## config.mk

```make
export PLATFORM = asap7
export DESIGN_NAME = tis_acc_unit
export DESIGN_NICKNAME = d
export VERILOG_FILES = /design/src/rtl/tis_acc_unit.sv
export SDC_FILE = /design/constraint.sdc
export NUM_CORES = 1
export LEC_CHECK = 0
export BUFFER_PORTS_ARGS = -buffer_cell BUFx4_ASAP7_75t_R
export CAP_MARGIN = 20
export CORE_UTILIZATION = 50
export CORNER = WC
export CTS_CLUSTER_SIZE = 30
export DETAILED_ROUTE_END_ITERATION = 12
export GPL_ROUTABILITY_DRIVEN = 1
export GPL_TIMING_DRIVEN = 0
export PLACE_DENSITY = 0.74
export REMOVE_ABC_BUFFERS = 1
export SLEW_MARGIN = 20
export SYNTH_ARGS = -nofsm -noshare
export SYNTH_HDL_FRONTEND = slang
export SYNTH_SLANG_ARGS = --single-unit
```

## constraint.sdc

```tcl
# times in ps, capacitances in fF
create_clock -name clk -period 1074 [get_ports clk]
set_input_delay 107.4 -clock clk [delete_from_list [all_inputs] [get_ports clk]]
set_output_delay 107.4 -clock clk [all_outputs]
set_load 3 [all_outputs]
```

## src/rtl/tis_acc_unit.sv

```systemverilog
// tis_acc_unit: TIS-100 node execution stage.
// Gathers one operand, drives the ALU, saturates into ACC/BAK.
module tis_alu #(
  parameter int W = 12
) (
  input  logic [1:0]   code_i,
  input  logic [W-1:0] a_i,
  input  logic [W-1:0] b_i,
  output logic [W-1:0] y_o
);
  always_comb begin
    unique case (code_i)
      2'b01:   y_o = a_i + b_i;
      2'b10:   y_o = a_i - b_i;
      2'b11:   y_o = -a_i;
      default: y_o = b_i;
    endcase
  end
endmodule

module tis_acc_unit #(
  parameter int N     = 11,
  parameter int LIMIT = 999
) (
  input  logic         clk,
  input  logic         rst_n,
  input  logic         op_valid,
  output logic         op_ready,
  input  logic [2:0]   op,
  input  logic         src_imm,
  input  logic [0:N-1] imm,
  input  logic [0:N-1] port_data,
  input  logic         port_valid,
  output logic         port_ready,
  output logic [0:N-1] acc,
  output logic         flag_z,
  output logic         flag_n,
  output logic         flag_p,
  output logic         done
);
  typedef enum logic [1:0] {
    IDLE,
    WAIT_PORT,
    EXEC
  } state_e;

  localparam logic [2:0] OpMov = 3'b001;
  localparam logic [2:0] OpAdd = 3'b010;
  localparam logic [2:0] OpSub = 3'b011;
  localparam logic [2:0] OpNeg = 3'b100;
  localparam logic [2:0] OpSwp = 3'b101;
  localparam logic [2:0] OpSav = 3'b110;

  localparam logic signed [N:0] LimP = LIMIT[N:0];
  localparam logic signed [N:0] LimN = -LimP;

  state_e       state_q, state_d;
  logic [2:0]   op_q, op_d;
  logic [0:N-1] opnd_q, opnd_d;
  logic [0:N-1] acc_q, acc_d;
  logic [0:N-1] bak_q, bak_d;
  logic         done_q;

  logic         needs_port;
  logic [1:0]   code;
  logic [N:0]   alu_a, alu_b, alu_y;
  logic [0:N-1] sat;

  assign needs_port = !src_imm &&
    (op == OpMov || op == OpAdd || op == OpSub);

  always_comb begin
    code = 2'b00;
    unique case (1'b1)
      op_q == OpAdd: code = 2'b01;
      op_q == OpSub: code = 2'b10;
      op_q == OpNeg: code = 2'b11;
      default:       code = 2'b00;
    endcase
  end

  assign alu_a = {acc_q[0], acc_q};
  assign alu_b = {opnd_q[0], opnd_q};

  tis_alu #(.W(N + 1)) u_alu (
    .code_i (code),
    .a_i    (alu_a),
    .b_i    (alu_b),
    .y_o    (alu_y)
  );

  // Widened result always fits N+1 bits, so one compare per bound suffices
  always_comb begin
    if ($signed(alu_y) > LimP)
      sat = LimP[N-1:0];
    else if ($signed(alu_y) < LimN)
      sat = LimN[N-1:0];
    else
      sat = alu_y[N-1:0];
  end

  always_comb begin
    state_d = state_q;
    op_d    = op_q;
    opnd_d  = opnd_q;
    acc_d   = acc_q;
    bak_d   = bak_q;
    unique case (state_q)
      IDLE: begin
        if (op_valid) begin
          op_d    = op;
          opnd_d  = imm;
          state_d = needs_port ? WAIT_PORT : EXEC;
        end
      end
      WAIT_PORT: begin
        if (port_valid) begin
          opnd_d  = port_data;
          state_d = EXEC;
        end
      end
      EXEC: begin
        state_d = IDLE;
        unique case (1'b1)
          op_q == OpMov,
          op_q == OpAdd,
          op_q == OpSub,
          op_q == OpNeg: acc_d = sat;
          op_q == OpSwp: begin
            acc_d = bak_q;
            bak_d = acc_q;
          end
          op_q == OpSav: bak_d = acc_q;
          default: ;
        endcase
      end
      default: state_d = IDLE;
    endcase
  end

  always_ff @(posedge clk or negedge rst_n) begin
    if (!rst_n) begin
      state_q <= IDLE;
      op_q    <= '0;
      opnd_q  <= '0;
      acc_q   <= '0;
      bak_q   <= '0;
      done_q  <= 1'b0;
    end else begin
      state_q <= state_d;
      op_q    <= op_d;
      opnd_q  <= opnd_d;
      acc_q   <= acc_d;
      bak_q   <= bak_d;
      done_q  <= (state_q == EXEC);
    end
  end

  assign op_ready   = (state_q == IDLE);
  assign port_ready = (state_q == WAIT_PORT);
  assign acc        = acc_q;
  assign done       = done_q;
  assign flag_z     = (acc_q == '0);
  assign flag_n     = acc_q[0];
  assign flag_p     = !flag_z && !flag_n;
endmodule

```

==> results_tabular.tex <==
\begin{tabular}{lr}
\hline
Metric & Value \\
\hline
\multicolumn{2}{l}{\textbf{Run status}} \\
Result of the run & finished, final reports clean \\
\multicolumn{2}{l}{\textbf{Critical path}} \\
Worst path arrival time & between 1000 and 1500 ps \\
Delay of the slowest cell on the worst path & 163 ps \\
CP Buf/Inv Count & 1 \\
Highest-delay cell along the critical path & DFFASRHQNx1\_ASAP7\_75t\_R \\
Sort of element at the end of the critical path & register \\
Highest fanout seen on the critical path & 15 \\
Type of the setup path with the least slack & register to register \\
WP data required & 1132 ps \\
Cell class contributing the biggest share of worst-path delay & compound AO/OA/AOI/OAI gates \\
Kind of start point of the critical path & register \\
Cell breakdown of the critical path & INVx1, AO31x2, AND3x1, FAx1, NOR2x1, AND4x1, AO211x2, AOI22x1, AO221x1, NAND2x1, AND4x1, AND5x1, AO21x1, AO221x1, AO22x2 \\
\multicolumn{2}{l}{\textbf{Final layout}} \\
Antenna fix cells & 0 \\
Synth-to-layout area growth & 9.75\% \\
Layout cell share with drive strength beyond 1 & 37.2\% \\
Total non-filler cell area in the finished layout & 70.4 um\^{}2 \\
Net count of the finished layout & 597 \\
Utilization of the core after routing & 56.3\% \\
\multicolumn{2}{l}{\textbf{Synthesis}} \\
FFs w/ async S/R, synth & 100\% \\
Fraction of the yosys area taken by sequential cells & between 20\% and 30\% \\
Dominant cell by count in the synthesized netlist & AO21x1\_ASAP7\_75t\_R \\
Cell types with the largest area share after synthesis & DFFASRHQNx1\_ASAP7\_75t\_R, OA21x2\_ASAP7\_75t\_R, AO21x1\_ASAP7\_75t\_R \\
Syn Inst Count & just over 500 \\
Post-synthesis instance area & 64.1 um\^{}2 \\
Biggest area consumer among synthesized cells & DFFASRHQNx1\_ASAP7\_75t\_R \\
Syn. warnings & 1 \\
Number of different library cells in the post-synthesis netlist & 46 \\
Seq cells post-synth & 39 \\
Area share of the leading cell type in the synthesized netlist & 23.1\% \\
Post-synth top cells & AO21x1\_ASAP7\_75t\_R, OA21x2\_ASAP7\_75t\_R, BUFx2\_ASAP7\_75t\_R, DFFASRHQNx1\_ASAP7\_75t\_R, NAND2x1\_ASAP7\_75t\_R \\
Syn Area/Cell & between 0.1 and 0.15 um\^{}2 \\
Dominant synthesized flop cell & DFFASRHQNx1\_ASAP7\_75t\_R \\
\multicolumn{2}{l}{\textbf{Die}} \\
Vertical die dimension & 13.3 um \\
Starting density of the core & approximately half \\
Number of ports placed on the die boundary & 47 \\
Core Region & around 120 um\^{}2 \\
Die W & about 13 um \\
Site row count & 41 \\
Overall die area & 178 um\^{}2 \\
\multicolumn{2}{l}{\textbf{Clock tree}} \\
CTS tree & done \\
Count of hold buffers inserted by post-cts repair & 0 \\
Cell at the root of the clock tree & BUFx4\_ASAP7\_75t\_R \\
Number of instances resized during post-cts repair & 0 \\
\# clock sinks & 39 \\
Post-CTS setup-driven buffer insertion count & 0 \\
Clock insertion delay at the later pin of the skew report & 85 ps \\
Post-CTS clock slew at the launch and capture registers of the worst setup and hold paths & 37 ps \\
Worst-case clock buffer depth & 2 \\
Level count of the clock H-tree & 2 \\
Clock buffer count from CTS & 5 \\
\multicolumn{2}{l}{\textbf{Pwr}} \\
Design internal power & 176 uW \\
Net switching power figure & roughly 140 uW \\
Switching share of power & 43.9\% \\
Total leakage power & 687 nW \\
Clock group share of total power & 7.1\% \\
Worst supply voltage drop on vdd & 2730 uV \\
Comb power frac & 67.7\% \\
Areal power density over the cells & between 4000 and 5000 nW/um\^{}2 \\
Portion of total power attributed to sequential cells & roughly a quarter \\
\multicolumn{2}{l}{\textbf{Route}} \\
M4 wire length & 135 um \\
Via count & 4963 \\
ANT nets after route & 0 \\
Detailed-routing wirelength on M2 & slightly above 500 um \\
Final wirelength & 1340 um \\
\# DRC & 0 \\
Via-to-Cell Ratio & 7.65 \\
Violation count after the first detailed-routing iteration & 98 \\
First-pass DRT Iterations & 4 \\
Routed M3 length & 666 um \\
Average wire length per cell after detail routing & 2.06 um \\
\multicolumn{2}{l}{\textbf{Timing}} \\
Slew at the pin with the worst max-slew slack & 190 ps \\
Accumulated negative setup slack & 0 ps \\
Final number of setup-violating endpoints & 0 \\
Hold slack final & 47.5 ps \\
Fmax achieved & between 900 and 1000 MHz \\
Number of pins exceeding their max-slew limit in the final report & 0 \\
Final hold vios & 0 \\
Unrepaired setup endpoints after global routing & false \\
Setup clock skew after layout & 6.71 ps \\
Relative slew slack & 40.7\% \\
Final critical-path share of the clock period & $\sim$95\% \\
Min cycle time layout & 1025 ps \\
\multicolumn{2}{l}{\textbf{Run}} \\
MaxCap Viol Count & 0 \\
\multicolumn{2}{l}{\textbf{GRT}} \\
Maximum number of pins on one net before global-route repair & 40 \\
Global-route wire length before repair & approximately 2200 um \\
Overall track demand over capacity in global routing & 9.31\% \\
Number of global-route vias before repair & 4574 \\
Sum of overflow across all layers after global routing & 0 \\
\multicolumn{2}{l}{\textbf{Place}} \\
Final estimated routing congestion in global placement & 0.565 \\
Placement Cell Area & approximately 70 um\^{}2 \\
Total of buffers placed on input and output ports & 46 \\
Placed wire-length estimate & 1040 um \\
\multicolumn{2}{l}{\textbf{Worst hold path}} \\
Worst hold-check path type & primary input to async pin \\
\hline
\end{tabular}
power by group through the flow:
stage               Clock [mW]  Combinational [mW]  Sequential [mW]
floorplan                    0               0.180           0.0748
global placement             0               0.207           0.0801
detailed placement           0               0.210           0.0805
CTS                     0.0227               0.211           0.0797
global route            0.0236               0.222           0.0811
finish                  0.0222               0.213           0.0793
worst paths after layout:
kind / start / endpoint / slack, ps / depth (start not counted)
min: rst_n / bak_q[3] / 47 / 1
max in group asynchronous: rst_n / opnd_q[8] / 990 / 1
min reg2reg: bak_q[9] / bak_q[9] / 105 / 2
max: op_q[1] / acc[10] / 49 / 15
max reg2reg: op_q[1] / acc[10] / 49 / 15
min in group clk: op[0] / op_q[0] / 60 / 2
area by class of cell:
type | instances | area (um^2)
tie cells | 39 | 1.71
repair buffers | 53 | 5.57
inverters | 37 | 1.68
multi-input cells | 391 | 43.4
well taps | 82 | 2.39
fillers | 680 | 54.6
flip-flops and latches | 39 | 14.8
clock buffers | 7 | 0.787
clock inverters | 1 | 0.0875
cell families after synthesis:
| family | count (synthesis) | synth area share (%) |
|---|---|---|
| simple gates | 179 | 26.3 |
| flops | 39 | 23.1 |
| other cells | 1 | 0.0682 |
| buf+inv | 86 | 9.23 |
| xor+xnor | 26 | 6.55 |
| compound gates | 184 | 34.3 |
| fa+ha+maj | 2 | 0.523 |
sequential cells by signal, indices dropped and copies added (netlist names):
signal,flops
op_q,3
bak_q,11
acc,11
done,1
opnd_q,11
state_q,2
routing by layer:
layer,share of wire (%),GRT usage (%)
M2,39,21.4
M7,0,0
M5,1.4,1.72
M6,0,0
M4,10,3.09
M3,50,19.1
cell usage in the layout (no fill, tap or decap), drive strengths merged, types with 13 or more instances in the layout:
| cell type | instances |
|---|---|
| AND2 | 26 |
| AND3 | 27 |
| AO21 | 57 |
| BUF | 60 |
| DFFASRHQN | 39 |
| INV | 38 |
| NAND2 | 37 |
| NOR2 | 13 |
| OA21 | 50 |
| OA211 | 14 |
| OR3 | 33 |
| TIEHI | 39 |
| XNOR2 | 22 |
stage by stage:
stage / total power [mW] / std cells / setup WS [ps]
2_1_floorplan: 0.255 / 506 / 152
3_3_place_gp: 0.287 / 634 / 59.9
3_5_place_dp: 0.291 / 637 / 42.6
4_1_cts: 0.313 / 645 / 37.0
5_1_grt: 0.327 / 649 / 20.3
6_report: 0.315 / 649 / 49.1
No activity file was read; power rests on OpenSTA's default activity.
